**config.mk**
```make
export PLATFORM = ihp-sg13g2
export DESIGN_NAME = alarm_ctrl
export DESIGN_NICKNAME = d
export VERILOG_FILES = /design/src/rtl/alarm_ctrl.sv
export SDC_FILE = /design/constraint.sdc
export NUM_CORES = 1
export LEC_CHECK = 0
export ABC_AREA = 0
export BUFFER_PORTS_ARGS = -buffer_cell sg13g2_buf_2
export CORE_MARGIN = 30
export CORE_UTILIZATION = 50
export DETAILED_ROUTE_END_ITERATION = 12
export HOLD_SLACK_MARGIN = 0.06
export PLACE_DENSITY = 0.9
export SETUP_SLACK_MARGIN = 0.05
export SYNTH_ARGS = -nofsm -noshare
export SYNTH_HDL_FRONTEND = slang
export SYNTH_SLANG_ARGS = --single-unit
```
**constraint.sdc**
```tcl
create_clock -name clk -period 1.25 [get_ports clk]
set_clock_uncertainty 0.1 [all_clocks]
set_input_delay 0.25 -clock clk [delete_from_list [all_inputs] [get_ports clk]]
set_output_delay 0.25 -clock clk [all_outputs]
set_load 0.005 [all_outputs]
```
**src/rtl/alarm_ctrl.sv**
```systemverilog
// Alarm sequencer: watches the running time against the stored alarm time,
// drives the beeper enable/reset, and handles stop, snooze, auto-snooze on
// an unanswered 60 s beep window, and a per-event snooze limit.
module alarm_ctrl #(
  parameter int SNOOZE_SEC = 300,  // snooze delay in seconds (1..1023)
  parameter int MAX_SNOOZE = 3     // snoozes allowed per alarm event (1..7)
) (
  input  logic       clk,
  input  logic       reset,
  input  logic       tick_1s,
  input  logic [4:0] cur_hour,
  input  logic [5:0] cur_min,
  input  logic [5:0] cur_sec,
  input  logic [4:0] alm_hour,
  input  logic [5:0] alm_min,
  input  logic       alarm_en,
  input  logic       stop_btn,
  input  logic       snooze_btn,
  input  logic       beep_done,
  output logic       beep_on,
  output logic       beep_rst,
  output logic [1:0] state,
  output logic [2:0] snooze_cnt,
  output logic       missed
);

  typedef enum logic [1:0] {
    S_IDLE     = 2'd0,
    S_ARMED    = 2'd1,
    S_RINGING  = 2'd2,
    S_SNOOZING = 2'd3
  } state_t;

  localparam logic [9:0] SNOOZE_LOAD = 10'(SNOOZE_SEC);
  localparam logic [2:0] SNOOZE_MAX  = 3'(MAX_SNOOZE);

  state_t      state_q, state_d;
  logic [9:0]  timer_q, timer_d;
  logic [2:0]  snooze_cnt_d;
  logic        missed_d;
  logic        beep_on_d;
  logic        beep_rst_d;
  logic        match;
  logic        can_snooze;

  // Seconds are zero only once per minute, so a match can fire at most once.
  assign match      = tick_1s && (cur_hour == alm_hour) && (cur_min == alm_min) &&
                      (cur_sec == 6'd0);
  assign can_snooze = (snooze_cnt < SNOOZE_MAX);

  // Next-state and next-output logic; priority is disarm > stop > snooze > beep_done > timer/match.
  always_comb begin
    state_d      = state_q;
    timer_d      = timer_q;
    snooze_cnt_d = snooze_cnt;
    missed_d     = missed;

    // Disarming or stopping always clears the missed flag, whatever the state.
    if (!alarm_en || stop_btn) begin
      missed_d = 1'b0;
    end

    case (state_q)
      S_IDLE: begin
        if (alarm_en) begin
          state_d = S_ARMED;
        end
      end

      S_ARMED: begin
        if (!alarm_en) begin
          state_d = S_IDLE;
        end else if (stop_btn) begin
          state_d = S_ARMED;
        end else if (match) begin
          state_d      = S_RINGING;
          snooze_cnt_d = 3'd0;
        end
      end

      S_RINGING: begin
        if (!alarm_en) begin
          state_d      = S_IDLE;
          snooze_cnt_d = 3'd0;
        end else if (stop_btn) begin
          state_d      = S_ARMED;
          snooze_cnt_d = 3'd0;
        end else if ((snooze_btn || beep_done) && can_snooze) begin
          // A press and an expiring beep window together count as one snooze.
          state_d      = S_SNOOZING;
          timer_d      = SNOOZE_LOAD;
          snooze_cnt_d = snooze_cnt + 3'd1;
        end else if (beep_done) begin
          // Limit reached and nobody answered: give up on this event.
          state_d      = S_ARMED;
          missed_d     = 1'b1;
          snooze_cnt_d = 3'd0;
        end
      end

      S_SNOOZING: begin
        if (!alarm_en) begin
          state_d      = S_IDLE;
          timer_d      = 10'd0;
          snooze_cnt_d = 3'd0;
        end else if (stop_btn) begin
          state_d      = S_ARMED;
          timer_d      = 10'd0;
          snooze_cnt_d = 3'd0;
        end else if (tick_1s) begin
          if (timer_q <= 10'd1) begin
            timer_d = 10'd0;
            state_d = S_RINGING;
          end else begin
            timer_d = timer_q - 10'd1;
          end
        end
      end

      default: state_d = S_IDLE;
    endcase

    beep_on_d  = (state_d == S_RINGING);
    beep_rst_d = (state_d == S_RINGING) && (state_q != S_RINGING);
  end

  // State and output registers; reset silences the beeper immediately.
  always_ff @(posedge clk or posedge reset) begin
    if (reset) begin
      state_q    <= S_IDLE;
      timer_q    <= 10'd0;
      snooze_cnt <= 3'd0;
      missed     <= 1'b0;
      beep_on    <= 1'b0;
      beep_rst   <= 1'b0;
    end else begin
      state_q    <= state_d;
      timer_q    <= timer_d;
      snooze_cnt <= snooze_cnt_d;
      missed     <= missed_d;
      beep_on    <= beep_on_d;
      beep_rst   <= beep_rst_d;
    end
  end

  assign state = state_q;

endmodule

```
== Word level (Yosys, flattened, before mapping) ==
Index checks and enable logic that the tools add are counted.
Word-level totals
  register bits: 18
  input bits: 35
  output and inout port bits: 8
  word-level logic and storage cells: 77
Cells by class
  add/sub/neg operators: 2
  order comparisons: 2
  equality and inequality tests: 16
  multiplexer cells: 37
  reductions and logical operators: 14
Operator list (count)
  $mux 10: 7
  $mux 3: 9
  $mux 2: 12
  $pmux 10 s2: 1
  $ne 2x2->1 const B: 7
  $le 10x1->1 const B: 1
  $sub 10x1->10 const B: 1
  $pmux 3 s3: 1
  $pmux 2 s4: 1
  $eq 2x2->1 const B: 3
  $eq 6x6->1: 1
  $logic_not 6->1: 1
  $mux 1: 6
  $reduce_and 6->1: 1
  $eq 5x5->1: 1
  $logic_and 1x1->1: 5
  $ne 5x5->1 const B: 1
  $reduce_and 5->1: 1
  $ne 4x4->1 const B: 1
  $add 3x1->3 const B: 1
  $lt 3x2->1 const B: 1
  $ne 3x3->1 const B: 1
  $reduce_bool 3->1: 1
  $eq 2x1->1 const B: 1
  other kinds (4): 5

== Depth between registers and ports, before layout ==
Gate-level depths: netlist (run 1).
  depth in word-level cells: 10
  mapped depth: 6
  depth with buffers taken out: 5

== Least setup slack after synthesis (run 1) ==
OpenSTA, ideal clock, no wires.
  path type: input port to flip-flop
  start: in alarm_en
  end: reg timer_q[5]
  library setup time: 0.117 ns
  data arrival time: 0.960 ns
  required time: 1.033 ns
  slack: 0.073 ns
  cell stages on the path: 5
  buffers on the path: 0
  path through: nor2b_2 > and2_2 > nand4_1 > o21ai_1 > a21o_1
Between the ends
  longest elaborated chain between the ends: 2
  elaborated cells between the ends (all ways): 5
  those cells by class: eq/ne: 2; mux: 2; reduce/logical: 1
Ends and longest elaborated chain
  from (decl): RTL line 16  | input logic alarm_en,
  $ne 4x4->1 (no source line), or another cell as far along
  $reduce_and 5->1 (no source line) or $pmux 10 s2 (tied branches)
  to (signal assigned): RTL line 138  | timer_q <= timer_d;
  to (decl): RTL line 38  | logic [9:0] timer_q, timer_d;
Parallel ways exist; a longest one is shown, timed or not.
A chain may end at the register's enable or synchronous reset.

== Final worst setup path (run 1) ==
  start: reg timer_q[8]
  end: reg timer_q[7]
Between the ends
  longest elaborated chain between the ends: 6
Ends and longest elaborated chain
  $le 10x1->1: RTL line 111  | if (timer_q <= 10'd1) begin
  $mux 10: RTL line 111
  $mux 10: RTL line 110  | end else if (tick_1s) begin
  $mux 10: RTL line 106  | end else if (stop_btn) begin
  $mux 10: RTL line 102  | if (!alarm_en) begin
  $pmux 10 s2: RTL line 63  | case (state_q)
No other way between the ends. The select of a mux whose other input is x is not followed.

==> metrics, run 1 <==
clock tree from TritonCTS=done; data required time at the worst endpoint=1.21 ns; Metal2 routed wirelength after detailed routing=2.56 mm; number of buffers added to fix hold violations after cts=0; Core Box Area=0.00383 mm^2; Final ANT Viol Nets=0; Tot GR Track Use=0.0478; post-route minimum period=1.19 ns; Synth cell types=30; max cap viols=0; total standard cell area after synthesis=0.00205 mm^2; insertion delay to the later sink of the worst-skew pair=0.19 ns; synth cell count leaders=17 x dfrbpq_1, 13 x o21ai_1, 11 x nor2_1, 11 x xnor2_1; post-detailed-route wirelength per cell=27.2 um; RSZ-0062 raised after global routing=true; Die ar.=0.0154 mm^2; clock-pin slew reported for the worst setup and hold paths after clock tree synthesis=0.06 ns; data arrival time of the critical path=1.15 ns; final number of hold-violating endpoints=0; H-tree depth=2; Final nets=237; endpoint of the most critical register-to-register path=timer_q[7]; setup slack of the most critical reg-to-reg path=0.06 ns; flops & latches, synth=17; die extent in x=124 um; Num CTS Buffers=5; capture endpoint of the worst hold path=state[0]; well-tap cell count=0; row cnt=16; area added between synthesis and finish=30.4%; Crit Reg-Reg Startpoint=timer_q[8]; outcome=finished clean; sum of negative setup slack=0 ns; area fraction of the dominant cell type after synthesis=0.406; maximum ir drop on the vdd rail=2.19 mV; leakage power=91.3 nW; transition time at the pin with the least slew margin=0.265 ns; total power per unit cell area=395 mW/mm^2; Fmax=842 MHz; placed cell count=192; largest net degree at the start of global routing=9; Iter 0 DRT Violations=79; post-synthesis sequential area ratio=0.406; cell with the most instances after synthesis=dfrbpq_1; type of the worst min-delay path=in -> reg; final weighted congestion in routability-driven placement=0.621; number of max-fanout violations in the final report=0; Final Instance Count excl. Fillers=203; Die Height=124 um; post-detailed-placement half-perimeter wirelength=4.57 mm; initial cell density of the core=0.535; number of global-route vias before repair=1213; min-delay src=alarm_en; path depth of the worst reg2reg path=6; total nets after synthesis=172; # setup viols final=0; Critical Setup Path Class=reg -> reg; Slew Limit Headroom=0.894; cell count after synthesis=137; element type at the critical path start=flop; biggest fanout along the worst timing path=7; largest area contributor in the netlist=dfrbpq_1; antenna diode count=0; Syn Area/Cell=15.0 um^2; num ports=43; wire length of the first global-routing pass=8.16 mm; DRC violations left=0; Port-buffer cells=41; root buffer selected by CTS=buf_2; 1st-pass router iterations=4; Via density=6.26; maximum number of buffers from clock root to sink=2; number of antenna violations at the first check in global routing=0; DR WL Metal3=2.60 mm; remaining global-route overflow=0; Detailed Route WL=5.52 mm; Crit. End Element=flop; ratio of cells with drive above 1 in the final layout=0.335; Power, Total=1.06 mW; Clock Sink Count=17; via count=1270; Detail Route Metal4 WL=349 um; final period utilization=0.950; dominant cells by area after synthesis=dfrbpq_1 41%, xnor2_1 7.8%, o21ai_1 5.8%; main flop type after synthesis=dfrbpq_1; worst hold path cell count=3; Max Slew Vio Count=0; number of warnings issued by yosys=1
## layout by cell type, fill, tap and decap left out, drive strengths merged, types with 6 or more instances in the layout
| cell | count |
|---|---|
| xnor2 | 11 |
| o21ai | 13 |
| inv | 12 |
| a21o | 6 |
| nor2 | 11 |
| a21oi | 9 |
| buf | 65 |
| nand3 | 8 |
| nand2b | 9 |
| nand4 | 8 |
| dfrbpq | 17 |
| nand2 | 6 |
## area by class of cell
class,instances,area [um^2]
Multi-Input combinational cell,108,1180
Fill cell,168,1160
Sequential cell,17,838
Timing Repair Buffer,60,537
Inverter,9,49.0
Clock buffer,5,45.4
Clock inverter,3,16.3
Tie cell,1,7.26
## critical path, stage by stage (launching register included)
cell      delay (ns)
dfrbpq_2        0.21
nor4_2          0.16
nand3_1         0.16
nor2b_1         0.11
buf_2           0.11
a22oi_1         0.14
o21ai_1         0.07
## cell families (layout without fill, tap and decap cells)
kind of cell | after synthesis | in the layout | share of synthesized area
buf+inv | 11 | 77 | 0.0389
simple gates | 64 | 64 | 0.304
compound gates | 32 | 32 | 0.160
mux | 1 | 1 | 0.00885
flops | 17 | 17 | 0.406
other cells | 1 | 1 | 0.00354
xor+xnor | 11 | 11 | 0.0779
## where the power goes
group | total, mW | switching [mW] | internal, mW
logic | 0.112 | 0.0518 | 0.0598
clock network | 0.212 | 0.125 | 0.0866
registers | 0.733 | 0.00324 | 0.729
total | 1.06 | 0.180 | 0.876
## sequential cells by signal, indices dropped and copies added (netlist names)
name        count
state           2
missed          1
beep_on         1
timer_q        10
snooze_cnt      2
beep_rst        1
## worst max-delay path by stage
stage / from / end / slack (ns) / cells after the start
final: timer_q[8] / timer_q[7] / 0.06 / 6
after global routing: timer_q[8] / timer_q[7] / 0.004 / 6
after CTS: state[0] / timer_q[3] / 0.07 / 6
after detailed placement: cur_sec[1] / state[1] / -0.12 / 6
after global placement: cur_sec[1] / snooze_cnt[1] / -0.08 / 6
after floorplan: alarm_en / timer_q[5] / 0.07 / 5
## layer usage
metal | track usage | up-vias | share of wire
Metal5 | 0 | - | 0.0036
Metal3 | 0.0792 | 78 | 0.47
Metal1 | - | 630 | -
Metal2 | 0.115 | 560 | 0.46
Metal4 | 0.00117 | 2 | 0.063
## what timing repair did
action,4_1_cts,5_1_grt
pin swaps,3,5
resized for setup,1,9
setup buffers,2,1
setup endpoints to repair,4,13
## through the flow
| step | worst slack [ns] | cell area (um^2) | utilization | hold slack [ns] |
|---|---|---|---|---|
| final | 0.0629 | 2670 | 0.697 | 0.126 |
| after global routing | 0.00397 | 2670 | 0.697 | 0.126 |
| after CTS | 0.0691 | 2610 | 0.682 | 0.128 |
| after detailed placement | -0.119 | 2530 | 0.661 | 0.183 |
| after global placement | -0.0771 | 2530 | 0.661 | 0.176 |
| after floorplan | 0.0735 | 2050 | - | 0.164 |
(Power assumes the default switching activity.)
==> run 2: changes to the inputs <==
--- a/config.mk
+++ b/config.mk
@@ -11,7 +11,7 @@
 export CORE_UTILIZATION = 50
 export DETAILED_ROUTE_END_ITERATION = 12
 export HOLD_SLACK_MARGIN = 0.06
-export PLACE_DENSITY = 0.9
+export PLACE_DENSITY = 0.77
 export SETUP_SLACK_MARGIN = 0.05
 export SYNTH_ARGS = -nofsm -noshare
 export SYNTH_HDL_FRONTEND = slang
==> run 2 against run 1 <==
Routed wire length decreased by 5.6%. Non-clock buffer count decreased by 1. Worst setup slack improved by 0.037 ns. Sequential share of layout area increased by 0.58 points. Critical path depth unchanged. Flip-flop and latch count unchanged. Via count decreased by 8.0%. Critical path type unchanged. Critical endpoint is now timer_q[8].
==> metrics, run 2 (synthesis results as in run 1) <==
outcome=finished clean; Clock Sink Count=17; minimum setup slack after placement=-0.0636 ns; largest net degree at the start of global routing=9; data required time at the worst endpoint=1.21 ns; via count=1168; area added between synthesis and finish=27.7%; Via density=5.78; Crit. End Element=flop; slowest library cell on the worst path=dfrbpq_1; maximum number of buffers from clock root to sink=2; Num CTS Buffers=5; Slew Limit Headroom=0.914; # setup viols final=0; most frequent cells in the layout=50 x buf_2, 15 x dfrbpq_1, 13 x o21ai_1, 13 x buf_1, 12 x inv_1; clock tree from TritonCTS=done; Slowest Stage Delay on Critical Path=0.21 ns; Fmax=870 MHz; Port-buffer cells=41; ratio of cells with drive above 1 in the final layout=0.317; root buffer selected by CTS=buf_2; critical-path cell list=nor2_1, nand3_1, nor2b_1, buf_2, nand3_1, nand4_1; final period utilization=0.920; maximum ir drop on the vdd rail=3.14 mV; H-tree depth=2; post-detailed-placement half-perimeter wirelength=4.46 mm; type of the worst min-delay path=in -> reg; remaining global-route overflow=0; Metal2 routed wirelength after detailed routing=2.35 mm; Die Height=124 um; Sw Share=0.166; Detailed Route WL=5.21 mm; row cnt=16; sum of negative setup slack=0 ns; Detail Route Metal4 WL=120 um; final weighted congestion in routability-driven placement=0.584; wire length of the first global-routing pass=7.93 mm; final number of hold-violating endpoints=0; Tot GR Track Use=0.0464; most frequent cell on the critical path=nand3_1; number of fillers in the final layout=202; data arrival time of the critical path=1.11 ns; leakage power=89.9 nW; number of flip-flops in the largest register=10; top register by number of flip-flops=timer_q; max layer used=Metal4; clock-pin slew reported for the worst setup and hold paths after clock tree synthesis=0.06 ns; antenna diode count=0; internal power component=872 uW; Critical Setup Path Class=reg -> reg; 1st-pass router iterations=4; relative contribution of combinational cells to total power=0.101; insertion delay to the later sink of the worst-skew pair=0.19 ns; clock share of power=0.198; post-route minimum period=1.15 ns; Final ANT Viol Nets=0; element type at the critical path start=flop; commonest non-fill, non-tap cell in the layout=buf_2; area after detailed placement=0.00253 mm^2; num ports=43; initial cell density of the core=0.535; die extent in x=124 um; number of antenna violations at the first check in global routing=0; Die ar.=0.0154 mm^2; number of global-route vias before repair=1201; worst slack on hold paths=0.127 ns; Final nets=236; well-tap cell count=0; DR WL Metal3=2.75 mm; min setup slack post-route=0.100 ns; post-detailed-route wirelength per cell=25.8 um; total power per unit cell area=400 mW/mm^2; area of all placed cells without fillers=0.00262 mm^2; share of power burned in registers=0.701; RSZ-0062 raised after global routing=true; DRC violations left=0; Max Slew Vio Count=0; Iter 0 DRT Violations=60; transition time at the pin with the least slew margin=0.216 ns; Core Box Area=0.00383 mm^2; switching power summed over all nets=174 uW; number of max-fanout violations in the final report=0; biggest fanout along the worst timing path=6; max cap viols=0
[run 2: cell types whose count changed in the layout (fill, tap and decap cells not counted)]
cell	change
dfrbpq_1	+1
buf_1	-2
nor2_2	-1
nor2_1	+1
nor3_2	-1
nor3_1	+1
nor4_1	+2
dfrbpq_2	-1
buf_2	+2
nor4_2	-2
buf_8	-1
[run 2: per-layer routing]
metal,vias up,GRT usage
Metal1,625,-
Metal3,27,0.0865
Metal5,-,0
Metal2,516,0.100
Metal4,0,0
[run 2: cell type report]
| cell class | count | area [um^2] | share of cell area |
|---|---|---|---|
| clock inverter | 3 | 16.3 | 0.00624 |
| tie | 1 | 7.26 | 0.00277 |
| timing repair buffer | 59 | 517 | 0.198 |
| sequential | 17 | 836 | 0.319 |
| multi-input combinational | 108 | 1150 | 0.438 |
| inverter | 9 | 49.0 | 0.0187 |
| clock buffer | 5 | 45.4 | 0.0173 |
[run 2: power by group through the flow]
stage          Clock, mW  Sequential [mW]  Combinational (mW)
2_1_floorplan          0            0.743              0.0486
3_3_place_gp           0            0.743              0.0997
3_5_place_dp           0            0.744               0.104
4_1_cts            0.214            0.732               0.104
5_1_grt            0.241            0.731               0.115
6_report           0.208            0.733               0.106
[run 2: through the flow]
stage          total power [mW]  std cells  utilization
3_3_place_gp              0.843        193        0.660
3_5_place_dp              0.848        193        0.660
6_report                   1.05        202        0.683
4_1_cts                    1.05        201        0.676
2_1_floorplan             0.791        137            -
5_1_grt                    1.09        202        0.683
[run 2: critical path, delay by kind of cell (launching register included)]
| family | cells | cell delay [ns] |
|---|---|---|
| and+or+nand+nor | 5 | 0.60 |
| buffers and inverters | 1 | 0.11 |
| DFF | 1 | 0.21 |
[run 2: final timing paths]
kind / start / to / slack (ns) / cells past startpoint
setup reg to reg: timer_q[2] / timer_q[8] / 0.10 / 6
hold / removal: alarm_en / state[0] / 0.13 / 3
min in group asynchronous: reset / state[1] / 0.31 / 2
max in group asynchronous: reset / timer_q[0] / 0.53 / 3
setup / recovery: timer_q[2] / timer_q[8] / 0.10 / 6
hold reg to reg: timer_q[9] / timer_q[9] / 0.20 / 1
[run 2: repair_timing]
action                                  4_1_cts  5_1_grt
endpoints found under the setup margin        1       13
cloned                                        0        0
pin swaps                                     1        2
hold buffers                                  0        0
setup buffers                                 0        1
resized for setup                             0        5
==> run 3: changes to the inputs <==
--- a/config.mk
+++ b/config.mk
@@ -8,10 +8,10 @@
 export ABC_AREA = 0
 export BUFFER_PORTS_ARGS = -buffer_cell sg13g2_buf_2
 export CORE_MARGIN = 30
-export CORE_UTILIZATION = 50
+export CORE_UTILIZATION = 35
 export DETAILED_ROUTE_END_ITERATION = 12
 export HOLD_SLACK_MARGIN = 0.06
-export PLACE_DENSITY = 0.77
+export PLACE_DENSITY = 0.56
 export SETUP_SLACK_MARGIN = 0.05
 export SYNTH_ARGS = -nofsm -noshare
 export SYNTH_HDL_FRONTEND = slang
==> run 3 against run 2 <==
Count of clock-buffer cells in the layout unchanged. Cell area is 2.3% higher. Register-to-register slack is essentially flat. Power is 7.1% higher. Highest routed layer unchanged.
==> metrics, run 3 (synthesis results as in run 1) <==
element type at the critical path start=flop; Max Slew Vio Count=0; max cap viols=0; Die Height=137 um; Via density=5.65; DRC violations left=0; Final ANT Viol Nets=0; Final nets=240; remaining global-route overflow=0; # setup viols final=0; Slew Limit Headroom=0.909; DR WL Metal3=2.10 mm; multi-input logic area=0.00116 mm^2; maximum ir drop on the vdd rail=4.71 mV; path depth of the worst reg2reg path=6; number of flip-flops in the largest register=10; worst slack on hold paths=0.123 ns; biggest fanout along the worst timing path=6; number of global-route vias before repair=1226; ratio of cells with drive above 1 in the final layout=0.311; die extent in x=137 um; clock tree from TritonCTS=done; logic depth of the worst path, buffers included=6; Die ar.=0.0186 mm^2; end point of the critical path=timer_q[5]; transition time at the pin with the least slew margin=0.228 ns; family with the most delay on the worst path=simple AND/OR/NAND/NOR gates; root buffer selected by CTS=buf_4; total power per unit cell area=419 mW/mm^2; Detailed Route WL=5.21 mm; Detail Route Metal4 WL=78 um; slowest library cell on the worst path=dfrbpq_1; setup slack of the most critical reg-to-reg path=0.11 ns; Num CTS Buffers=5; Crit path buffers/inverters=1; 1st-pass router iterations=4; Fmax=877 MHz; Critical Setup Path Class=reg -> reg; final number of hold-violating endpoints=0; Crit Reg-Reg Startpoint=timer_q[9]; final weighted congestion in routability-driven placement=0.539; Clock Sink Count=17; Crit. End Element=flop; sum of negative setup slack=0 ns; number of fillers in the final layout=353; wire length of the first global-routing pass=8.00 mm; final period utilization=0.912; clock-pin slew reported for the worst setup and hold paths after clock tree synthesis=0.04 ns; post-detailed-route wirelength per cell=25.3 um; data required time at the worst endpoint=1.22 ns; data arrival time of the critical path=1.11 ns; largest net degree at the start of global routing=9; most frequent cells in the layout=41 x buf_2, 21 x buf_1, 14 x dfrbpq_1; critical-path cell list=nor4_2, nand3_1, nand4_1, buf_4, o21ai_1, a21o_1; Iter 0 DRT Violations=75; CP startpoint=timer_q[9]; RSZ-0062 raised after global routing=true; area added between synthesis and finish=30.6%; post-route minimum period=1.14 ns; initial cell density of the core=0.358; H-tree depth=2; number of antenna violations at the first check in global routing=0; Core Box Area=0.00573 mm^2; number of buffers added to fix hold violations after cts=0; leakage power=203 nW; post-detailed-placement half-perimeter wirelength=4.49 mm; endpoint of the most critical register-to-register path=timer_q[5]; via count=1163; type of the worst min-delay path=in -> reg; maximum number of buffers from clock root to sink=2; Slowest Stage Delay on Critical Path=0.19 ns; row cnt=20; top register by number of flip-flops=timer_q; well-tap cell count=0; commonest non-fill, non-tap cell in the layout=buf_2; Port-buffer cells=41; insertion delay to the later sink of the worst-skew pair=0.18 ns; antenna diode count=0; Tot GR Track Use=0.0396; num ports=43; register area=838 um^2; number of max-fanout violations in the final report=0; outcome=finished clean; Metal2 routed wirelength after detailed routing=3.04 mm
==> run 3: cell types whose count changed in the layout (fill, tap and decap cells not counted), sizes merged <==
cell,change
buf,+4
==> run 3: stage by stage <==
step	setup slack, ns	instance area (um^2)	utilization	instances	power, mW
after global routing	0.0457	2680	0.467	206	1.16
after CTS	0.0615	2640	0.461	204	1.13
after floorplan	0.0735	2050	-	137	0.791
after detailed placement	-0.0599	2550	0.444	196	0.849
after global placement	-0.0590	2550	0.444	196	0.846
final	0.110	2680	0.467	206	1.12
==> run 3: how the worst min path moves through the flow <==
| stage | from | end | slack (ns) | cells past startpoint |
|---|---|---|---|---|
| 2_1_floorplan | timer_q[9] | timer_q[9] | 0.16 | 1 |
| 3_3_place_gp | timer_q[9] | timer_q[9] | 0.19 | 1 |
| 3_5_place_dp | timer_q[9] | timer_q[9] | 0.19 | 1 |
| 4_1_cts | alarm_en | state[0] | 0.12 | 3 |
| 5_1_grt | alarm_en | state[0] | 0.12 | 3 |
| 6_report | alarm_en | state[0] | 0.12 | 3 |
==> run 3: timing repair <==
item                                    4_1_cts  5_1_grt
cloned                                        0        0
setup buffers                                 0        3
gates resized for setup                       1        8
pin swaps                                     0        5
endpoints found under the setup margin        1       10
==> run 3: per-layer routing <==
metal / track usage / share of wire / up-vias
Metal5: 0 / 0 / -
Metal4: 0 / 0.015 / 0
Metal3: 0.0613 / 0.40 / 18
Metal2: 0.102 / 0.58 / 510
Metal1: - / - / 635
==> run 3: power breakdown <==
| group | switching, mW | internal, mW |
|---|---|---|
| combinational | 0.0489 | 0.0568 |
| sequential | 0.00327 | 0.733 |
| clock | 0.125 | 0.154 |
==> run 3: final cells by class <==
type	count	share of cell area
multi-input combinational	108	0.432
clock buffer	5	0.0271
timing repair buffer	63	0.201
tie	1	0.00271
inverter	9	0.0183
clock inverter	3	0.00610
sequential	17	0.313
==> run 3: tightest hold or removal path: cells and delay by family <==
kind,cells,cell delay (ns)
AOI/OAI and AO/OA,1,0.03
buffers and inverters,2,0.10
